This run uses the IHP SG13G2 PDK with a modified .lib file. The gates' delay, capacitance and power values were changed, so the results differ from those of the original IHP SG13G2. The other PDK files (.lef, .gds, wire RC) are unchanged.

==> config.mk <==
export PLATFORM = ihp-sg13g2
export DESIGN_NAME = lap_recall_ctrl_flat
export DESIGN_NICKNAME = d
export VERILOG_FILES = /design/src/rtl/stopwatch_pkg.sv /design/src/rtl/lap_recall_ctrl_if.sv /design/src/rtl/lap_ram.sv /design/src/rtl/lap_recall_ctrl.sv /design/src/flat_wrapper.sv
export SDC_FILE = /design/constraint.sdc
export NUM_CORES = 1
export LEC_CHECK = 0
export BUFFER_PORTS_ARGS = -buffer_cell sg13g2_buf_2
export CAP_MARGIN = 25
export CELL_PAD_IN_SITES_DETAIL_PLACEMENT = 1
export CELL_PAD_IN_SITES_GLOBAL_PLACEMENT = 1
export CORE_MARGIN = 20
export CORE_UTILIZATION = 47
export CTS_CLUSTER_DIAMETER = 80
export DETAILED_ROUTE_END_ITERATION = 12
export LIB_FILES = /design/modified/sg13g2_stdcell_typ_1p20V_25C.lib
export PLACE_DENSITY = 0.79
export SYNTH_ARGS = -nofsm -noshare
export SYNTH_HDL_FRONTEND = slang
export SYNTH_SLANG_ARGS = --single-unit
==> constraint.sdc <==
create_clock -name clk -period 1.1 [get_ports clk]
set_input_delay 0 -clock clk [delete_from_list [all_inputs] [get_ports clk]]
set_output_delay 0 -clock clk [all_outputs]
set_load 0.03 [all_outputs]
==> src/rtl/stopwatch_pkg.sv <==
// Shared stopwatch definitions: BCD time packing,
// lap recall state encoding and default sizes.
package stopwatch_pkg;

  localparam int TIME_W = 20;

  localparam int HUND_LSB   = 0;
  localparam int TENTHS_LSB = 4;
  localparam int ONES_LSB   = 8;
  localparam int TENS_LSB   = 12;
  localparam int MIN_LSB    = 16;

  localparam int DEFAULT_LAP_DEPTH = 8;
  localparam int DEFAULT_TIMEOUT   = 500;

  typedef enum logic {
    ST_LIVE   = 1'b0,
    ST_RECALL = 1'b1
  } lap_state_t;

  function automatic logic [TIME_W-1:0] bcd_time(
    input logic [3:0] mins,
    input logic [3:0] tens,
    input logic [3:0] ones,
    input logic [3:0] tenths,
    input logic [3:0] hund
  );
    logic [TIME_W-1:0] t;
    t = '0;
    t[MIN_LSB+:4]    = mins;
    t[TENS_LSB+:4]   = tens;
    t[ONES_LSB+:4]   = ones;
    t[TENTHS_LSB+:4] = tenths;
    t[HUND_LSB+:4]   = hund;
    return t;
  endfunction

endpackage

==> src/rtl/lap_recall_ctrl_if.sv <==
// Lap recall control/display bundle between the
// timer side and the lap store.
interface lap_recall_ctrl_if
  import stopwatch_pkg::*;
#(
  parameter int DEPTH = DEFAULT_LAP_DEPTH
);

  localparam int IW = $clog2(DEPTH);

  logic              lap_trig;
  logic              recall;
  logic              clear;
  logic [TIME_W-1:0] live_time;
  logic [TIME_W-1:0] disp_time;
  logic [IW-1:0]     disp_idx;
  logic              recall_active;
  logic [IW:0]       count;
  logic              full;
  logic              overflow;

  modport master (
    output lap_trig, recall, clear, live_time,
    input  disp_time, disp_idx, recall_active,
    input  count, full, overflow
  );

  modport slave (
    input  lap_trig, recall, clear, live_time,
    output disp_time, disp_idx, recall_active,
    output count, full, overflow
  );

endinterface

==> src/rtl/lap_ram.sv <==
// Lap storage: DEPTH x TIME_W register file,
// synchronous write, combinational read.
module lap_ram
  import stopwatch_pkg::*;
#(
  parameter int DEPTH = DEFAULT_LAP_DEPTH
) (
  input  logic                     clk,
  input  logic                     we,
  input  logic [$clog2(DEPTH)-1:0] waddr,
  input  logic [TIME_W-1:0]        wdata,
  input  logic [$clog2(DEPTH)-1:0] raddr,
  output logic [TIME_W-1:0]        rdata
);

  logic [TIME_W-1:0] mem [DEPTH];

  always_ff @(posedge clk) begin
    if (we) mem[waddr] <= wdata;
  end

  assign rdata = mem[raddr];

endmodule

==> src/rtl/lap_recall_ctrl.sv <==
// Lap capture ring buffer plus recall walk and
// live/recalled display selection.
module lap_recall_ctrl
  import stopwatch_pkg::*;
#(
  parameter int DEPTH   = DEFAULT_LAP_DEPTH,
  parameter int TIMEOUT = DEFAULT_TIMEOUT
) (
  input logic              clk,
  input logic              reset_n,
  lap_recall_ctrl_if.slave bus
);

  localparam int IW = $clog2(DEPTH);
  localparam int CW = IW + 1;
  localparam int TW = $clog2(TIMEOUT + 1);
  localparam logic [CW-1:0] FULL_CNT = CW'(DEPTH);
  localparam logic [TW-1:0] TMO_LAST = TW'(TIMEOUT - 1);

  lap_state_t        state, state_n;
  logic              recall_q;
  logic [IW-1:0]     wr_ptr, wr_n;
  logic [IW-1:0]     rd_ptr, rd_n;
  logic [CW-1:0]     cnt, cnt_n;
  logic              ovf, ovf_n;
  logic [IW-1:0]     idx, idx_n;
  logic              act, act_n;
  logic [TIME_W-1:0] disp, disp_n;
  logic [TW-1:0]     tmo, tmo_n;

  logic              edge_det;
  logic              cap;
  logic [IW-1:0]     raddr;
  logic [TIME_W-1:0] rdata;

  assign edge_det = bus.recall & ~recall_q;
  assign cap      = bus.lap_trig & ~bus.clear;

  // rd_ptr names the slot on show; both entry and step read one slot back
  assign raddr = ((state == ST_LIVE) ? wr_ptr : rd_ptr) - IW'(1);

  lap_ram #(.DEPTH(DEPTH)) u_ram (
    .clk   (clk),
    .we    (cap),
    .waddr (wr_ptr),
    .wdata (bus.live_time),
    .raddr (raddr),
    .rdata (rdata)
  );

  always_ff @(posedge clk or negedge reset_n) begin
    if (!reset_n) begin
      state    <= ST_LIVE;
      recall_q <= 1'b0;
      wr_ptr   <= '0;
      rd_ptr   <= '0;
      cnt      <= '0;
      ovf      <= 1'b0;
      idx      <= '0;
      act      <= 1'b0;
      disp     <= '0;
      tmo      <= '0;
    end else begin
      state    <= state_n;
      recall_q <= bus.recall;
      wr_ptr   <= wr_n;
      rd_ptr   <= rd_n;
      cnt      <= cnt_n;
      ovf      <= ovf_n;
      idx      <= idx_n;
      act      <= act_n;
      disp     <= disp_n;
      tmo      <= tmo_n;
    end
  end

  always_comb begin
    state_n = state;
    wr_n    = wr_ptr;
    rd_n    = rd_ptr;
    cnt_n   = cnt;
    ovf_n   = ovf;
    idx_n   = idx;
    act_n   = act;
    disp_n  = disp;
    tmo_n   = tmo;

    if (cap) begin
      wr_n = wr_ptr + IW'(1);
      if (cnt == FULL_CNT) ovf_n = 1'b1;
      else                 cnt_n = cnt + CW'(1);
    end

    unique case (state)
      ST_LIVE: begin
        disp_n = bus.live_time;
        idx_n  = '0;
        act_n  = 1'b0;
        tmo_n  = '0;
        if (edge_det && cnt != '0) begin
          state_n = ST_RECALL;
          rd_n    = wr_ptr - IW'(1);
          idx_n   = cnt[IW-1:0] - IW'(1);
          act_n   = 1'b1;
          disp_n  = rdata;
        end
      end
      ST_RECALL: begin
        if (edge_det) begin
          tmo_n = '0;
          if (idx == '0) begin
            state_n = ST_LIVE;
            act_n   = 1'b0;
          end else begin
            rd_n   = rd_ptr - IW'(1);
            idx_n  = idx - IW'(1);
            disp_n = rdata;
          end
        end else if (tmo == TMO_LAST) begin
          state_n = ST_LIVE;
          act_n   = 1'b0;
          idx_n   = '0;
          tmo_n   = '0;
        end else begin
          tmo_n = tmo + TW'(1);
        end
      end
      default: state_n = ST_LIVE;
    endcase

    if (bus.clear) begin
      state_n = ST_LIVE;
      wr_n    = '0;
      cnt_n   = '0;
      ovf_n   = 1'b0;
      idx_n   = '0;
      act_n   = 1'b0;
      tmo_n   = '0;
      disp_n  = (state == ST_LIVE) ? bus.live_time : disp;
    end
  end

  assign bus.disp_time     = disp;
  assign bus.disp_idx      = idx;
  assign bus.recall_active = act;
  assign bus.count         = cnt;
  assign bus.full          = (cnt == FULL_CNT);
  assign bus.overflow      = ovf;

endmodule

==> src/flat_wrapper.sv <==
// flat-port wrapper written by rule: the top's interface ports become plain ports
module lap_recall_ctrl_flat import stopwatch_pkg::*;
#(
  parameter int DEPTH   = DEFAULT_LAP_DEPTH,
  parameter int TIMEOUT = DEFAULT_TIMEOUT
)
  (clk, reset_n, bus_lap_trig, bus_recall, bus_clear, bus_live_time, bus_disp_time, bus_disp_idx, bus_recall_active, bus_count, bus_full, bus_overflow);
  lap_recall_ctrl_if #(.DEPTH(DEPTH)) bus_i ();
  input logic clk;
  input logic reset_n;
  input wire logic [$bits(bus_i.lap_trig)-1:0] bus_lap_trig;
  input wire logic [$bits(bus_i.recall)-1:0] bus_recall;
  input wire logic [$bits(bus_i.clear)-1:0] bus_clear;
  input wire logic [$bits(bus_i.live_time)-1:0] bus_live_time;
  output wire logic [$bits(bus_i.disp_time)-1:0] bus_disp_time;
  output wire logic [$bits(bus_i.disp_idx)-1:0] bus_disp_idx;
  output wire logic [$bits(bus_i.recall_active)-1:0] bus_recall_active;
  output wire logic [$bits(bus_i.count)-1:0] bus_count;
  output wire logic [$bits(bus_i.full)-1:0] bus_full;
  output wire logic [$bits(bus_i.overflow)-1:0] bus_overflow;
  assign bus_i.lap_trig = bus_lap_trig;
  assign bus_i.recall = bus_recall;
  assign bus_i.clear = bus_clear;
  assign bus_i.live_time = bus_live_time;
  assign bus_disp_time = bus_i.disp_time;
  assign bus_disp_idx = bus_i.disp_idx;
  assign bus_recall_active = bus_i.recall_active;
  assign bus_count = bus_i.count;
  assign bus_full = bus_i.full;
  assign bus_overflow = bus_i.overflow;
  lap_recall_ctrl #(.DEPTH(DEPTH), .TIMEOUT(TIMEOUT)) u_core (.clk(clk), .reset_n(reset_n), .bus(bus_i));
endmodule
==> ihp-sg13g2_excerpts/config.mk <==
# Excerpt of ihp-sg13g2/config.mk
# A value set with ?= is a default, which the design's own settings replace.
export DONT_USE_CELLS += \
sg13g2_lgcp_1 \
sg13g2_sighold \
sg13g2_slgcp_1 \
sg13g2_dfrbp_2
export MIN_ROUTING_LAYER    ?= Metal2
export MAX_ROUTING_LAYER    ?= Metal5
==> ihp-sg13g2_excerpts/tech.lef <==
# Excerpt of ihp-sg13g2/lef/sg13g2_tech.lef
LAYER Metal1
  TYPE ROUTING ;
  DIRECTION HORIZONTAL ;
  PITCH 0.42 ;
  WIDTH 0.16 ;
END Metal1
LAYER Metal2
  TYPE ROUTING ;
  DIRECTION VERTICAL ;
  PITCH 0.48 ;
  WIDTH 0.20 ;
END Metal2
LAYER Metal3
  TYPE ROUTING ;
  DIRECTION HORIZONTAL ;
  PITCH 0.42 ;
  WIDTH 0.20 ;
END Metal3
LAYER Metal4
  TYPE ROUTING ;
  DIRECTION VERTICAL ;
  PITCH 0.48 ;
  WIDTH 0.20 ;
END Metal4
LAYER Metal5
  TYPE ROUTING ;
  DIRECTION HORIZONTAL ;
  PITCH 0.42 ;
  WIDTH 0.20 ;
END Metal5
# Excerpt of ihp-sg13g2/lef/sg13g2_stdcell.lef
SITE CoreSite
  CLASS CORE ;
  SIZE 0.48 BY 3.78 ;
END CoreSite
==> ihp-sg13g2_excerpts/setRC.tcl <==
# Excerpt of ihp-sg13g2/setRC.tcl
# kohm/um and pF/um, for estimates until the routed wires are extracted.
set_layer_rc -layer Metal2 -resistance 2.53519E-03 -capacitance 1.69121E-04
set_layer_rc -layer Metal3 -resistance 1.54329E-03 -capacitance 1.82832E-04
set_layer_rc -layer Metal4 -resistance 6.31424E-04 -capacitance 1.66454E-04
set_layer_rc -layer Metal5 -resistance 6.84051E-04 -capacitance 8.57431E-05
set_wire_rc -signal -resistance 2.07259E-03 -capacitance 1.73072E-04
set_wire_rc -clock -resistance 2.48603E-03 -capacitance 1.44812E-04
==> ihp-sg13g2_excerpts/modified/cells.lib <==
/* Modified .lib (not the original IHP SG13G2 values) */
/* An excerpt, not the whole library; the values are the modified ones that the flow read. Cells:
   for some kinds of gate, the type with the most total area after synthesis of run 1. It also
   covers part of the worst setup path after synthesis of run 1. Delay tables are given for some
   arcs of that path, cut to the rows and columns near its slews and loads. The other tables are
   samples, cut to their first index points. Everything else is left out. */
/* /design/modified/sg13g2_stdcell_typ_1p20V_25C.lib (modified) */
library (sg13g2_stdcell_typ_1p20V_25C) {
  delay_model : table_lookup;
  capacitive_load_unit (1,pf);
  leakage_power_unit : "1pW";
  time_unit : "1ns";
  voltage_unit : "1V";
  nom_voltage : 1.2;
  power_lut_template (POWER_7x7ds1) {
    variable_1 : input_transition_time;
    variable_2 : total_output_net_capacitance;
  }
  lu_table_template (TIMING_DELAY_7x7ds1) {
    variable_1 : input_net_transition;
    variable_2 : total_output_net_capacitance;
  }
  power_lut_template (passive_POWER_7x1ds1) {
    variable_1 : input_transition_time;
  }
  cell (sg13g2_a21oi_1) {
    area : 9.072;
    cell_leakage_power : 211.782;
    pin (Y) {
      direction : "output";
      function : "!((A1*A2)+B1)";
      timing () {
        related_pin : "A1";
        timing_sense : negative_unate;
        timing_type : combinational;
        cell_rise (TIMING_DELAY_7x7ds1) {
          index_1 ("0.0186, 0.0966");
          index_2 ("0.001, 0.0234, 0.039");
          values ( \
            "0.0304916, 0.116157, 0.174678", \
            "0.0472211, 0.137255, 0.196052" \
          );
        }
      }
    }
    pin (A1) {
      direction : "input";
      capacitance : 0.00280295;
    }
    pin (A2) {
      direction : "input";
      capacitance : 0.00283603;
    }
    pin (B1) {
      direction : "input";
      capacitance : 0.00267681;
    }
  }
  cell (sg13g2_and3_1) {
    area : 12.7008;
    cell_leakage_power : 306.524;
    pin (X) {
      direction : "output";
      function : "(A*B*C)";
      timing () {
        related_pin : "A";
        timing_sense : positive_unate;
        timing_type : combinational;
        cell_rise (TIMING_DELAY_7x7ds1) {
          index_1 ("0.0186, 0.0966, 0.174");
          index_2 ("0.001, 0.0234");
          values ( \
            "0.0539402, 0.0993048", \
            "0.07302, 0.118691", \
            "0.0869094, 0.133501" \
          );
        }
      }
    }
    pin (A) {
      direction : "input";
      capacitance : 0.00266251;
    }
    pin (B) {
      direction : "input";
      capacitance : 0.00264013;
    }
    pin (C) {
      direction : "input";
      capacitance : 0.0026486;
    }
  }
  cell (sg13g2_buf_4) {
    area : 14.5152;
    cell_leakage_power : 455.428;
    pin (X) {
      direction : "output";
      function : "A";
      timing () {
        related_pin : "A";
        timing_sense : positive_unate;
        timing_type : combinational;
        cell_fall (TIMING_DELAY_7x7ds1) {
          index_1 ("0.0186, 0.0966");
          index_2 ("0.001, 0.0936, 0.156");
          values ( \
            "0.0693135, 0.140577, 0.179885", \
            "0.110828, 0.183211, 0.222694" \
          );
        }
      }
    }
    pin (A) {
      direction : "input";
      capacitance : 0.00414641;
    }
  }
  cell (sg13g2_dfrbpq_1) {
    area : 48.9888;
    cell_leakage_power : 1414.13;
    pin (Q) {
      direction : "output";
      function : "IQ";
      timing () {
        related_pin : "CLK";
        timing_sense : non_unate;
        timing_type : rising_edge;
        cell_rise (TIMING_DELAY_7x7ds1) {
          index_1 ("0.0186, 0.0966");
          index_2 ("0.039, 0.0648, 0.108");
          values ( \
            "0.251628, 0.319905, 0.43347", \
            "0.287977, 0.355914, 0.469554" \
          );
        }
      }
    }
    pin (CLK) {
      direction : "input";
      capacitance : 0.00293586;
      internal_power () {
        rise_power (passive_POWER_7x1ds1) {
          index_1 ("0.0186, 0.0966, 0.174");
          values ( \
            "0.00905838, 0.00874161, 0.00876326" \
          );
        }
      }
    }
    pin (D) {
      direction : "input";
      capacitance : 0.0015048;
    }
    pin (RESET_B) {
      direction : "input";
      capacitance : 0.00539186;
    }
    ff (IQ,IQN) {
      clear : "RESET_B'";
      clocked_on : "CLK";
      next_state : "D";
    }
  }
  cell (sg13g2_inv_1) {
    area : 5.4432;
    cell_leakage_power : 95.7649;
    pin (Y) {
      direction : "output";
      function : "!(A)";
      timing () {
        related_pin : "A";
        timing_sense : negative_unate;
        timing_type : combinational;
        cell_rise (TIMING_DELAY_7x7ds1) {
          index_1 ("0.0186, 0.0966, 0.174");
          index_2 ("0.001, 0.0234");
          values ( \
            "0.0185082, 0.0764072", \
            "0.0358501, 0.114641", \
            "0.0445134, 0.144927" \
          );
        }
      }
    }
    pin (A) {
      direction : "input";
      capacitance : 0.00229396;
    }
  }
  cell (sg13g2_mux2_1) {
    area : 18.144;
    cell_leakage_power : 583.823;
    pin (X) {
      direction : "output";
      function : "(!S*A0)+(S*A1)";
      timing () {
        related_pin : "A0";
        timing_sense : positive_unate;
        timing_type : combinational;
        cell_rise (TIMING_DELAY_7x7ds1) {
          index_1 ("0.0186, 0.0966, 0.174");
          index_2 ("0.001, 0.0234, 0.039");
          values ( \
            "0.0832059, 0.157582, 0.204333", \
            "0.120608, 0.195335, 0.242187", \
            "0.14606, 0.221728, 0.26873" \
          );
        }
      }
      internal_power () {
        related_pin : "S";
        rise_power (POWER_7x7ds1) {
          index_1 ("0.0186, 0.0966, 0.174");
          index_2 ("0.001, 0.0234, 0.039");
          values ( \
            "0.00953061, 0.00993024, 0.00995911", \
            "0.0094347, 0.00981407, 0.00987539", \
            "0.00940194, 0.00970697, 0.00977165" \
          );
        }
      }
    }
    pin (A0) {
      direction : "input";
      capacitance : 0.00211322;
    }
    pin (A1) {
      direction : "input";
      capacitance : 0.0021923;
    }
    pin (S) {
      direction : "input";
      capacitance : 0.00383824;
    }
  }
  cell (sg13g2_nand3_1) {
    area : 9.072;
    cell_leakage_power : 211.859;
    pin (Y) {
      direction : "output";
      function : "!(A*B*C)";
      timing () {
        related_pin : "A";
        timing_sense : negative_unate;
        timing_type : combinational;
        cell_fall (TIMING_DELAY_7x7ds1) {
          index_1 ("0.0186, 0.0966");
          index_2 ("0.001, 0.0234, 0.039");
          values ( \
            "0.0452475, 0.18565, 0.281505", \
            "0.0715032, 0.223593, 0.319994" \
          );
        }
      }
      timing () {
        related_pin : "C";
        timing_sense : negative_unate;
        timing_type : combinational;
        cell_rise (TIMING_DELAY_7x7ds1) {
          index_1 ("0.0186, 0.0966");
          index_2 ("0.001, 0.0234, 0.039");
          values ( \
            "0.0323282, 0.0987709, 0.143624", \
            "0.0636062, 0.14378, 0.189566" \
          );
        }
      }
      internal_power () {
        related_pin : "C";
        rise_power (POWER_7x7ds1) {
          index_1 ("0.0186, 0.0966");
          index_2 ("0.001, 0.0234, 0.039");
          values ( \
            "0.00193255, 0.00194234, 0.00190979", \
            "0.00175809, 0.00185467, 0.0018499" \
          );
        }
      }
    }
    pin (A) {
      direction : "input";
      capacitance : 0.00236141;
    }
    pin (B) {
      direction : "input";
      capacitance : 0.00246778;
    }
    pin (C) {
      direction : "input";
      capacitance : 0.00244292;
    }
  }
  cell (sg13g2_nor3_1) {
    area : 9.072;
    cell_leakage_power : 218.693;
    pin (Y) {
      direction : "output";
      function : "!(A+B+C)";
    }
    pin (A) {
      direction : "input";
      capacitance : 0.00270988;
    }
    pin (B) {
      direction : "input";
      capacitance : 0.00272003;
    }
    pin (C) {
      direction : "input";
      capacitance : 0.00260888;
    }
  }
  cell (sg13g2_nor4_2) {
    area : 21.7728;
    pin (Y) {
      direction : "output";
      function : "!(A+B+C+D)";
      timing () {
        related_pin : "B";
        timing_sense : negative_unate;
        timing_type : combinational;
        cell_fall (TIMING_DELAY_7x7ds1) {
          index_1 ("0.0186, 0.0966");
          index_2 ("0.001, 0.0468, 0.078");
          values ( \
            "0.0190796, 0.0557664, 0.0793481", \
            "0.0403696, 0.0875589, 0.112381" \
          );
        }
      }
    }
    pin (A) {
      direction : "input";
      capacitance : 0.00518299;
    }
    pin (B) {
      direction : "input";
      capacitance : 0.00514544;
    }
    pin (C) {
      direction : "input";
      capacitance : 0.00510485;
    }
    pin (D) {
      direction : "input";
      capacitance : 0.00498057;
    }
  }
  cell (sg13g2_o21ai_1) {
    area : 9.072;
    cell_leakage_power : 336.862;
    pin (Y) {
      direction : "output";
      function : "!((A1+A2)*B1)";
      timing () {
        related_pin : "A2";
        timing_sense : negative_unate;
        timing_type : combinational;
        cell_rise (TIMING_DELAY_7x7ds1) {
          index_1 ("0.0186, 0.0966");
          index_2 ("0.001, 0.0234");
          values ( \
            "0.0356751, 0.131982", \
            "0.0536174, 0.153715" \
          );
        }
      }
    }
    pin (A1) {
      direction : "input";
      capacitance : 0.00337155;
    }
    pin (A2) {
      direction : "input";
      capacitance : 0.0033406;
    }
    pin (B1) {
      direction : "input";
      capacitance : 0.00320963;
    }
  }
  cell (sg13g2_or2_1) {
    area : 9.072;
    cell_leakage_power : 214.854;
    pin (X) {
      direction : "output";
      function : "(A+B)";
    }
    pin (A) {
      direction : "input";
      capacitance : 0.00192563;
    }
    pin (B) {
      direction : "input";
      capacitance : 0.00179175;
    }
  }
  cell (sg13g2_or4_1) {
    area : 14.5152;
    pin (X) {
      direction : "output";
      function : "(A+B+C+D)";
      timing () {
        related_pin : "D";
        timing_sense : positive_unate;
        timing_type : combinational;
        cell_fall (TIMING_DELAY_7x7ds1) {
          index_1 ("0.0186, 0.0966");
          index_2 ("0.001, 0.0234, 0.039");
          values ( \
            "0.111166, 0.179677, 0.212775", \
            "0.131595, 0.200385, 0.233183" \
          );
        }
      }
    }
    pin (A) {
      direction : "input";
      capacitance : 0.00201852;
    }
    pin (B) {
      direction : "input";
      capacitance : 0.00194778;
    }
    pin (C) {
      direction : "input";
      capacitance : 0.00192222;
    }
    pin (D) {
      direction : "input";
      capacitance : 0.00185819;
    }
  }
  cell (sg13g2_tiehi) {
    area : 7.2576;
    cell_leakage_power : 109.745;
    pin (L_HI) {
      direction : "output";
      function : "1";
    }
  }
  cell (sg13g2_xnor2_1) {
    area : 14.5152;
    cell_leakage_power : 307.732;
    pin (Y) {
      direction : "output";
      function : "!(A^B)";
      timing () {
        related_pin : "A";
        timing_sense : non_unate;
        timing_type : combinational;
        cell_rise (TIMING_DELAY_7x7ds1) {
          index_1 ("0.0186, 0.0966");
          index_2 ("0.001, 0.0234, 0.039");
          values ( \
            "0.0533082, 0.182687, 0.27082", \
            "0.080299, 0.214211, 0.302701" \
          );
        }
      }
    }
    pin (A) {
      direction : "input";
      capacitance : 0.004385;
    }
    pin (B) {
      direction : "input";
      capacitance : 0.00396888;
    }
  }
}
The following results are with the modified .lib, not the original.
# Word-level counts from Yosys, hierarchy flattened
# Memory sizes are Yosys's and may differ from the RTL's.
# Cells that the tools add are included.
# op_classes
reduce_logical,11
n_eq_ne,10
bitwise,5
n_addsub,8
mux,42
# op_table
operator,count
20-bit two-way mux,5
20-bit case mux with 2 select lines,1
3-bit two-way mux,11
9-bit two-way mux,3
9-bit case mux with 2 select lines,1
3-bit by 1-bit subtractor with 3-bit output (second input constant),5
1-bit two-way mux,14
4-bit two-way mux,3
4-bit != test (second input constant),3
3-bit case mux with 2 select lines,2
9-bit by 1-bit adder with 9-bit output (second input constant),1
9-bit == test (second input constant),1
2-bit != test (second input constant),4
2-bit AND reduction,4
3-bit AND reduction,2
4-bit by 1-bit adder with 4-bit output (second input constant),1
4-bit == test (second input constant),1
1-bit case mux with 2 select lines,2
2-bit nonzero test,2
4-bit nonzero test,1
3-bit by 1-bit adder with 3-bit output (second input constant),1
3-bit zero test,1
1-bit inverter,3
1-bit AND,2
other kinds (2),2
# totals
input_bits,25
word_cells,87
ff_bits,46
ramBits,160
out_inout_bits,30
mem_count,1
# memory_table
memory,words,word_bits,rd,rd_ports_with_merged_regs,wr,line_no,source
u_core.u_ram.mem,8,20,1,0,1,lap_ram.sv:16,logic [TIME_W-1:0] mem [DEPTH];

# Logic depth before layout (Yosys ltp)
# Gate-level depths: netlist of run 1.
# An unclocked memory read counts as a cell.
# logic_depth
depth_word,7
mapped_depth,8
mapped_depth_nobuf,5

# By module
# Synthesis of run 1 repeated with hierarchy kept, for this count alone.
# hier_totals
hier_cells,695
area_unflattened_um2,17842.0
# modules_own_cells
module,n_inst,seq_area_each_um2,cells_per_inst,area_each_um2
lap_ram,1,7838.2,425,13299.6
lap_recall_ctrl,1,2253.5,270,4542.5

# Worst setup path after synthesis of run 1
# No wires, ideal clock.
# synth_timing
path_kind,register to register
start,register u_core.cnt[0] (netlist: u_core.bus.count[0])
end,register u_core.disp[15] (netlist: u_core.bus.disp_time[15])
t_arrival_ns,0.943
n_path_buf,3
period_less_slack_ns,1.058
setup_ns,0.115
required_ns,0.985
path_slack_ns,0.042
stages_incl_launch_ff,9
path_cell_list,dfrbpq_1 -> buf_8 -> nor4_2 -> or4_1 -> buf_4 -> o21ai_1 -> buf_8 -> nand3_1 -> nand3_1
# synth_via
elab_chain_len,5
# synth_lines
element,line_no,source
from (decl),lap_recall_ctrl.sv:24,"logic [CW-1:0] cnt, cnt_n;"
from (signal assigned),lap_recall_ctrl.sv:68,cnt <= cnt_n;
4-bit nonzero test,lap_recall_ctrl.sv:100,if (edge_det && cnt != '0) begin
1-bit logical AND,lap_recall_ctrl.sv:100,
20-bit two-way mux,lap_recall_ctrl.sv:100,
20-bit case mux with 2 select lines,lap_recall_ctrl.sv:94,unique case (state)
20-bit two-way mux,lap_recall_ctrl.sv:131,if (bus.clear) begin
to (signal assigned),lap_recall_ctrl.sv:72,disp <= disp_n;
to (decl),lap_recall_ctrl.sv:28,"logic [TIME_W-1:0] disp, disp_n;"
# No other way between the ends.
# A chain may end at the register's enable or synchronous reset.

# Worst setup path after layout of run 1
# layout_timing
start,register u_core.state
end,register u_core.disp[15] (netlist: u_core.bus.disp_time[15])
# layout_via
elab_chain_len,7
word_cells_on_any_way,13
cone_classes,add/sub: 1; eq/ne: 3; mux: 6; bitwise: 1; reduce/logical: 1; memory: 1
# layout_lines
element,line_no,source
from (decl),lap_recall_ctrl.sv:20,"lap_state_t state, state_n;"
from (signal assigned),lap_recall_ctrl.sv:64,state <= state_n;
3-bit two-way mux,lap_recall_ctrl.sv:40,assign raddr = ((state == ST_LIVE) ? wr_ptr : rd_ptr) - IW'(1);
3-bit by 1-bit subtractor with 3-bit output,lap_recall_ctrl.sv:40,
memory read 8 x 20 bit,-,
20-bit two-way mux,lap_recall_ctrl.sv:111,if (idx == '0) begin
20-bit two-way mux,lap_recall_ctrl.sv:109,if (edge_det) begin
20-bit case mux with 2 select lines,lap_recall_ctrl.sv:94,
20-bit two-way mux,lap_recall_ctrl.sv:131,
# Several ways; a longest one is shown, not always the timed one. The select of a mux whose other input is x is not followed.

# Cells and area after synthesis of run 1, for the excerpt's cell types
# synth_cells_by_type
cell,count,total_area_um2
dfrbpq_1,206,10091.7
mux2_1,164,2975.6
nand3_1,35,317.5
nor3_1,35,317.5
buf_4,20,290.3
o21ai_1,18,163.3
xnor2_1,10,145.2
or2_1,15,136.1
and3_1,10,127.0
a21oi_1,10,90.7
nor4_2,2,43.5
inv_1,6,32.7
or4_1,1,14.5
tiehi,1,7.3
types not in the excerpt (23),229,3401.8
all cells,762,18154.7

# Cell delays on the worst setup path before layout of run 1
# No wires, ideal clock.
# synth_path_start
path_kind,register to register
launch_clk_at_ns,0.0000
# synth_path_arcs
cell,arc,edges,in_slew_ns,fanout,load_cap_pF,arc_delay_ns
dfrbpq_1,CLK->Q,rise->rise,0.0000,2,0.0398,0.2450
buf_8,A->X,rise->rise,0.1602,10,0.0318,0.1403
nor4_2,B->Y,rise->fall,0.0396,5,0.0127,0.0349
or4_1,D->X,fall->fall,0.0440,1,0.0040,0.1269
buf_4,A->X,fall->fall,0.0357,5,0.0160,0.0900
o21ai_1,A2->Y,fall->rise,0.0309,2,0.0121,0.0867
buf_8,A->X,rise->rise,0.0951,10,0.0245,0.1136
nand3_1,A->Y,rise->fall,0.0323,1,0.0023,0.0584
nand3_1,C->Y,fall->rise,0.0506,1,0.0015,0.0468
# synth_capture
t_arrival_ns,0.9425
required_ns,0.9847
path_slack_ns,0.0422

The following results are with the modified .lib, not the original.
==> impl_metrics.json, run 1 <==
{
  "drive_gt1_frac": 0.1714,
  "maxUsedRoutingLayer": "Metal4",
  "final_min_period_over_clock_period": 1.039,
  "cts.root.buffer_cell": "sg13g2_buf_8",
  "placement_setup_slack_ns": -0.1324,
  "worst-endpoint-arrival_ns": 1.38,
  "yosys.area.top_type": "sg13g2_dfrbpq_1",
  "fin_tns_setup_ns": -0.5654,
  "leakagePower_nw": 2018,
  "yosysMostFrequentCell": "sg13g2_dfrbpq_1",
  "hold_path_class": "in -> reg",
  "critical_path.top_delay_family": "multiplexers",
  "max_cap_violations": 0,
  "drv_fanout": 0,
  "post_syn_instances": 762,
  "launch_instance_of_the_worst_register_to_register_path": "u_core.state",
  "multi_input_area_um2": 7207,
  "rsz_0062_raised_after_global_routing": "true",
  "register_area_um2": 10100,
  "synth_top_cells_by_area": "sg13g2_dfrbpq_1 56%, sg13g2_mux2_1 16%, sg13g2_mux4_1 8.2%",
  "synthToLayoutAreaGrowth_pct": 24.47,
  "worst_hold_path.num_cells": 2,
  "grt_antenna_before_repair": 0,
  "worst_path_largest_cell_delay_ns": 0.21,
  "slowest_stage_cell_crit_path": "sg13g2_mux4_1",
  "critical_setup_path_class": "reg -> reg",
  "crit_path_end_kind": "flip-flop",
  "core_box_area_um2": 37850,
  "cts_buffer_depth": 3,
  "final_cells": 1091,
  "cell_count_after_placement": 1013,
  "power.ir.vdd_worst_v": 0.009075,
  "dr_total_vias": 6745,
  "count_of_boundary_i_o_pins": 55,
  "antenna-diode-count": 0,
  "track_usage": 0.08174,
  "drt-metal2-wl_um": 19530,
  "post_drt_via_cell_ratio": 6.182,
  "yosysTopAreaCellShare": 0.5559,
  "syn-mean-instance-area_um2": 23.83,
  "postRouteWirelength_um": 35520,
  "violations_in_the_final_reports": "negative setup slack",
  "fmaxAchievable_mhz": 875.2,
  "clk_transition_reported_paths_ns": 0.03,
  "cts_num_sinks": 206,
  "place.port_buffers": 54,
  "final.setup_skew_ns": 0.008675,
  "n_fill_cell": 2133,
  "route.metal3.wl_um": 15410,
  "synthesis.yosys.warnings": 1,
  "run_status": "finished, violations left",
  "finalSetupViolCount": 35,
  "violation_count_after_the_first_detailed_route_iteration": 213,
  "cpMostUsedCell": "sg13g2_buf_8",
  "fin_util": 0.5971,
  "timing_worst_slew_pin_value_ns": 0.2769,
  "cp_cell_sequence": "mux2_1, buf_8, buf_8, mux4_1, nand4_1, nand3_1",
  "rows": 51,
  "critical_path.startpoint_type": "flip-flop",
  "report.final.hold_viol_count": 0,
  "power_per_cell_area_nw_per_um2": 756.2,
  "cts-buffers-inserted": 31,
  "grt_remaining_overflow": 0,
  "register_to_register_path_depth": 6,
  "ff2ff_setup_slack_ns": -0.04,
  "worst-endpoint-required_ns": 1.33,
  "crit_path_max_fanout": 8,
  "r2r_end": "u_core.bus.disp_time[15]",
  "clock_tree_from_tritoncts": "done",
  "yosysUniqueCellTypes": 37,
  "globalplace.congestion": 0.4707,
  "nNetsFinal": 1114,
  "pin_count_of_the_biggest_net_entering_global_routing": 9,
  "finalWorstSetupSlack_ns": -0.04255,
  "final_max_slew_viol_count": 0,
  "synth.yosys.seq_area_share": 0.5559,
  "initial_core_util": 0.4797,
  "synth.top_cells.by_count": "206 x sg13g2_dfrbpq_1, 164 x sg13g2_mux2_1, 39 x sg13g2_mux4_1",
  "min_period_ns": 1.143,
  "ctsHtreeMaxLevel": 2,
  "antenna_violating_nets_post_route": 0,
  "worst_hold_startpoint": "bus_recall",
  "worstPathBufferInverterCount": 2,
  "first_pass_iters": 6,
  "nWellTaps": 0,
  "wl_per_cell_um": 32.56,
  "fin_hold_ws_ns": 0.1857,
  "grt_pass1_wl_um": 53180,
  "dr_wl_metal4_um": 586,
  "synth-main-ff-cell": "sg13g2_dfrbpq_1",
  "number_of_global_route_vias_before_repair": 7381,
  "post_synth_instance_area_um2": 18150,
  "slew_headroom": 0.8896,
  "detail_route.drc_violations": 0,
  "whs_endpoint": "u_core.recall_q",
  "crit_cells": 6,
  "dp_hpwl_um": 25080,
  "floorplan.die.width_um": 236.5,
  "latest_clock_arrival_within_the_worst_skew_pair_ns": 0.36,
  "die-area_um2": 55950,
  "ys_ff_latch": 206,
  "fp.dieH_um": 236.5
}
[state kept, by name, summed over array words and instances, names as in the netlist]
register                  flops
u_core.bus.recall_active      1
u_core.wr_ptr                 3
u_core.recall_q               1
u_core.bus.count              4
u_core.bus.overflow           1
u_core.state                  1
u_core.bus.disp_idx           3
u_core.u_ram.mem            160
u_core.tmo                    9
u_core.bus.disp_time         20
u_core.rd_ptr                 3
[timing repair]
item,CTS,global route
pin swaps,18,22
setup buffers,7,14
hold endpoints to repair,58,0
resized for setup,18,44
hold buffers,24,0
setup endpoints to repair,84,140
[power by group]
group	internal (W)	switching (W)	total, W
Combinational	0.00113	0.000825	0.00195
Clock	0.00331	0.00232	0.00563
Sequential	0.00921	0.000298	0.00951
[placed cells by master, fill, tap and decap left out, types with 13 or more instances in the layout]
master and n:
sg13g2_buf_16 30, sg13g2_buf_8 43, sg13g2_or2_1 15, sg13g2_o21ai_1 18, sg13g2_dfrbpq_1 202, sg13g2_tiehi 160, sg13g2_nor2b_1 14, sg13g2_mux2_1 163
sg13g2_nand3_1 35, sg13g2_mux4_1 39, sg13g2_buf_1 67, sg13g2_nor3_1 31, sg13g2_nand4_1 13, sg13g2_buf_2 73, sg13g2_dlygate4sd3_1 24, sg13g2_nor2_1 26
[metal layers]
metal | vias to the layer above | track usage
Metal5 | - | 0
Metal4 | 0 | 0.001177
Metal3 | 87 | 0.1340
Metal2 | 3205 | 0.1984
Metal1 | 3453 | -
[cell families (layout without fill, tap and decap cells)]
logic type                count (synthesis)  after routing  synth area share
and+or+nand+nor                         213            213            0.1135
DFF                                     206            206            0.5559
muxes                                   203            203            0.2458
buffers and inverters                    86            256           0.05177
AOI/OAI and AO/OA                        36             36           0.01908
xor gates and xnor gates                 17             17           0.01359
other                                     1            160         0.0003998
[worst max path at each step]
stage	end	from
after floorplan	u_core.bus.disp_time[15]	u_core.bus.count[0]
after global placement	u_core.u_ram.mem[2][5]	u_core.wr_ptr[1]
after detailed placement	u_core.bus.disp_time[12]	u_core.state
after CTS	u_core.bus.disp_time[9]	u_core.state
after global routing	u_core.u_ram.mem[7][19]	u_core.wr_ptr[1]
final	u_core.bus.disp_time[15]	u_core.state
[stage by stage]
| step | cell area [um^2] | total power, W |
|---|---|---|
| floorplan | 19310 | 0.01083 |
| global placement | 20280 | 0.01133 |
| detailed placement | 20280 | 0.01140 |
| CTS | 22230 | 0.01705 |
| global route | 22600 | 0.01761 |
| finish | 22600 | 0.01709 |
[final cells by class]
cell class | instances | share of cell area
Clock buffer | 35 | 0.06223
Inverter | 7 | 0.001767
Multi-Input combinational cell | 469 | 0.3189
Sequential cell | 206 | 0.4469
Tie cell | 160 | 0.05139
Timing Repair Buffer | 214 | 0.1188
(Power assumes the default switching activity.)
==> run 2, diff against run 1 <==
--- a/config.mk
+++ b/config.mk
@@ -5,12 +5,13 @@
 export SDC_FILE = /design/constraint.sdc
 export NUM_CORES = 1
 export LEC_CHECK = 0
+export ABC_AREA = 1
 export BUFFER_PORTS_ARGS = -buffer_cell sg13g2_buf_2
 export CAP_MARGIN = 25
 export CELL_PAD_IN_SITES_DETAIL_PLACEMENT = 1
 export CELL_PAD_IN_SITES_GLOBAL_PLACEMENT = 1
 export CORE_MARGIN = 20
-export CORE_UTILIZATION = 47
+export CORE_UTILIZATION = 44
 export CTS_CLUSTER_DIAMETER = 80
 export DETAILED_ROUTE_END_ITERATION = 12
 export LIB_FILES = /design/modified/sg13g2_stdcell_typ_1p20V_25C.lib
The following results are with the modified .lib, not the original.
==> impl_metrics.json, run 2 <==
{
  "report.final.hold_viol_count": 0,
  "drv_fanout": 0,
  "timing_worst_slew_pin_value_ns": 0.3143,
  "crit_path_end_kind": "flip-flop",
  "finalSetupViolCount": 0,
  "hold_path_class": "in -> reg",
  "yosysTopAreaCellShare": 0.5500,
  "latest_clock_arrival_within_the_worst_skew_pair_ns": 0.36,
  "yosysMostFrequentCell": "sg13g2_nor2_1",
  "count_of_boundary_i_o_pins": 55,
  "max_cap_violations": 0,
  "track_usage": 0.09218,
  "grt_remaining_overflow": 0,
  "ctsHtreeMaxLevel": 2,
  "dr_wl_metal4_um": 1011,
  "initial_core_util": 0.4489,
  "post_drt_via_cell_ratio": 5.769,
  "core_box_area_um2": 40870,
  "nWellTaps": 0,
  "fin_tns_setup_ns": 0,
  "final_max_slew_viol_count": 0,
  "slew_headroom": 0.8746,
  "power.ir.vdd_worst_v": 0.01267,
  "post_synth_instance_area_um2": 18350,
  "grt_pass1_wl_um": 64250,
  "first_pass_iters": 4,
  "layout.cell_area.non_filler_um2": 23020,
  "antenna_violating_nets_post_route": 0,
  "route.metal3.wl_um": 16750,
  "ys_ff_latch": 206,
  "antenna-diode-count": 0,
  "detail_route.drc_violations": 0,
  "final_min_period_over_clock_period": 0.9838,
  "placement_setup_slack_ns": -0.09675,
  "worst-endpoint-required_ns": 1.35,
  "critical_path.top_delay_family": "simple AND/OR/NAND/NOR gates",
  "critical_setup_path_class": "reg -> reg",
  "cp_cell_sequence": "inv_4, nor2_2, nor2_2, nor3_1, nor2_2, buf_8, buf_8, nor3_1, nor3_1, o21ai_1",
  "die-area_um2": 59630,
  "worst_path_largest_cell_delay_ns": 0.21,
  "yosysUniqueCellTypes": 28,
  "synth_top_cells_by_area": "sg13g2_dfrbpq_1 55%, sg13g2_nor2_1 8.6%, sg13g2_a21oi_1 7.3%",
  "n_fill_cell": 2748,
  "synth.yosys.seq_area_share": 0.5500,
  "postRouteWirelength_um": 41530,
  "cts-buffers-inserted": 31,
  "cts.root.buffer_cell": "sg13g2_buf_8",
  "synth.top_cells.by_count": "218 x sg13g2_nor2_1, 206 x sg13g2_dfrbpq_1, 148 x sg13g2_a21oi_1",
  "place.port_buffers": 54,
  "yosys.area.top_type": "sg13g2_dfrbpq_1",
  "drt-metal2-wl_um": 23770,
  "rsz_0062_raised_after_global_routing": "true",
  "layout.cells.most_common": "sg13g2_nor2_1",
  "grt_antenna_before_repair": 0,
  "number_of_flip_flops_under_the_largest_register_name": 160,
  "violation_count_after_the_first_detailed_route_iteration": 453,
  "dp_hpwl_um": 31390,
  "critical_path.startpoint_type": "flip-flop",
  "synthesis.yosys.warnings": 1,
  "clk_transition_reported_paths_ns": 0.03,
  "post_syn_instances": 1184,
  "final.setup_skew_ns": 0.01063,
  "syn-mean-instance-area_um2": 15.50,
  "cts_buffer_depth": 3,
  "nNetsFinal": 1545,
  "run_status": "finished, final reports clean",
  "rows": 53,
  "floorplan.die.width_um": 244.2,
  "synthToLayoutAreaGrowth_pct": 25.46,
  "finalWorstSetupSlack_ns": 0.01780,
  "top_register": "u_core.u_ram.mem",
  "cts_num_sinks": 206,
  "dr_total_vias": 8774,
  "drive_gt1_frac": 0.1499,
  "fp.dieH_um": 244.2,
  "power_per_cell_area_nw_per_um2": 763.1,
  "number_of_global_route_vias_before_repair": 9215,
  "clock_tree_from_tritoncts": "done",
  "min_period_ns": 1.082,
  "leakagePower_nw": 2174,
  "pin_count_of_the_biggest_net_entering_global_routing": 9,
  "globalplace.congestion": 0.4601,
  "layout_common_cells": "215 x sg13g2_nor2_1, 203 x sg13g2_dfrbpq_1, 160 x sg13g2_tiehi, 141 x sg13g2_o21ai_1, 138 x sg13g2_a21oi_1",
  "slowest_stage_cell_crit_path": "sg13g2_dfrbpq_2",
  "worstPathBufferInverterCount": 3,
  "fmaxAchievable_mhz": 924.0,
  "wl_per_cell_um": 27.30,
  "crit_path_max_fanout": 8,
  "synth-main-ff-cell": "sg13g2_dfrbpq_1",
  "worst-endpoint-arrival_ns": 1.33,
  "placedInstanceArea_um2": 20690
}
## run 2: cell types whose count changed after synthesis, sizes merged, moves of 15 or more
cell,before,now
nor2,30,225
mux2,164,20
a21oi,10,148
o21ai,18,141
inv,7,114
nor3,38,118
nand2,15,86
mux4,39,0
nand3,35,4
or2,15,0
## run 2: layout make-up
type,count,area (um^2),share of cell area
clock buffer,33,1388,0.06030
tie,160,1161,0.05045
inverter,114,642.3,0.02790
timing repair buffer,233,2852,0.1239
multi-input combinational,774,6871,0.2985
sequential,206,10100,0.4386
clock inverter,1,7.258,0.0003153
## run 2: kinds of logic (layout without fill, tap and decap cells)
family                    count (synthesis)  count (layout)  synth area share
muxes                                    20              20           0.01978
buffers and inverters                   203             381           0.08416
and+or+nand+nor                         459             459            0.1988
other                                     1             160         0.0003956
DFF                                     206             206            0.5500
xor gates and xnor gates                  2               2          0.001582
AOI/OAI and AO/OA                       293             293            0.1453
## run 2: worst paths after layout
path	startpoint	to	slack [ns]	cells past startpoint
min	bus_recall	u_core.recall_q	0.17	2
max	u_core.state	u_core.bus.disp_time[18]	0.02	10
min reg2reg	u_core.tmo[0]	u_core.tmo[0]	0.24	1
max reg2reg	u_core.state	u_core.bus.disp_time[18]	0.02	10
max in group asynchronous	reset_n	u_core.bus.disp_time[4]	0.38	4
min in group asynchronous	reset_n	u_core.bus.disp_time[0]	0.27	2
## run 2: repair_timing
item,4_1_cts,5_1_grt
endpoints found under the setup margin,13,47
endpoints found under the hold margin,156,0
hold buffers,25,0
setup buffers,0,5
resized for setup,6,70
pin swaps,0,8
## run 2: worst reg2reg max path, stage delays in order (launching register included)
cell	delay, ns
sg13g2_dfrbpq_2	0.21
sg13g2_inv_4	0.04
sg13g2_nor2_2	0.03
sg13g2_nor2_2	0.16
sg13g2_nor3_1	0.07
sg13g2_nor2_2	0.10
sg13g2_buf_8	0.12
sg13g2_buf_8	0.09
sg13g2_nor3_1	0.03
sg13g2_nor3_1	0.08
sg13g2_o21ai_1	0.05
## run 2: report_power, final
group | internal, W | switching, W
combinational | 0.000992 | 0.00156
clock | 0.00329 | 0.00234
sequential | 0.00911 | 0.000279
total | 0.0134 | 0.00418
## run 2: stage by stage
stage,total power (W),std cells,hold slack (ns),util
after CTS,0.01745,1516,0.1468,0.5511
final,0.01757,1521,0.1706,0.5632
after global placement,0.01164,1456,0.1084,0.5061
after floorplan,0.01083,1343,0.03062,-
after detailed placement,0.01175,1457,0.1116,0.5063
after global routing,0.01823,1521,0.1512,0.5632
## run 2: layer usage
metal   share of wire  GRT usage
Metal5              0          0
Metal4          0.024   0.001476
Metal3           0.40     0.1346
Metal2           0.57     0.2446
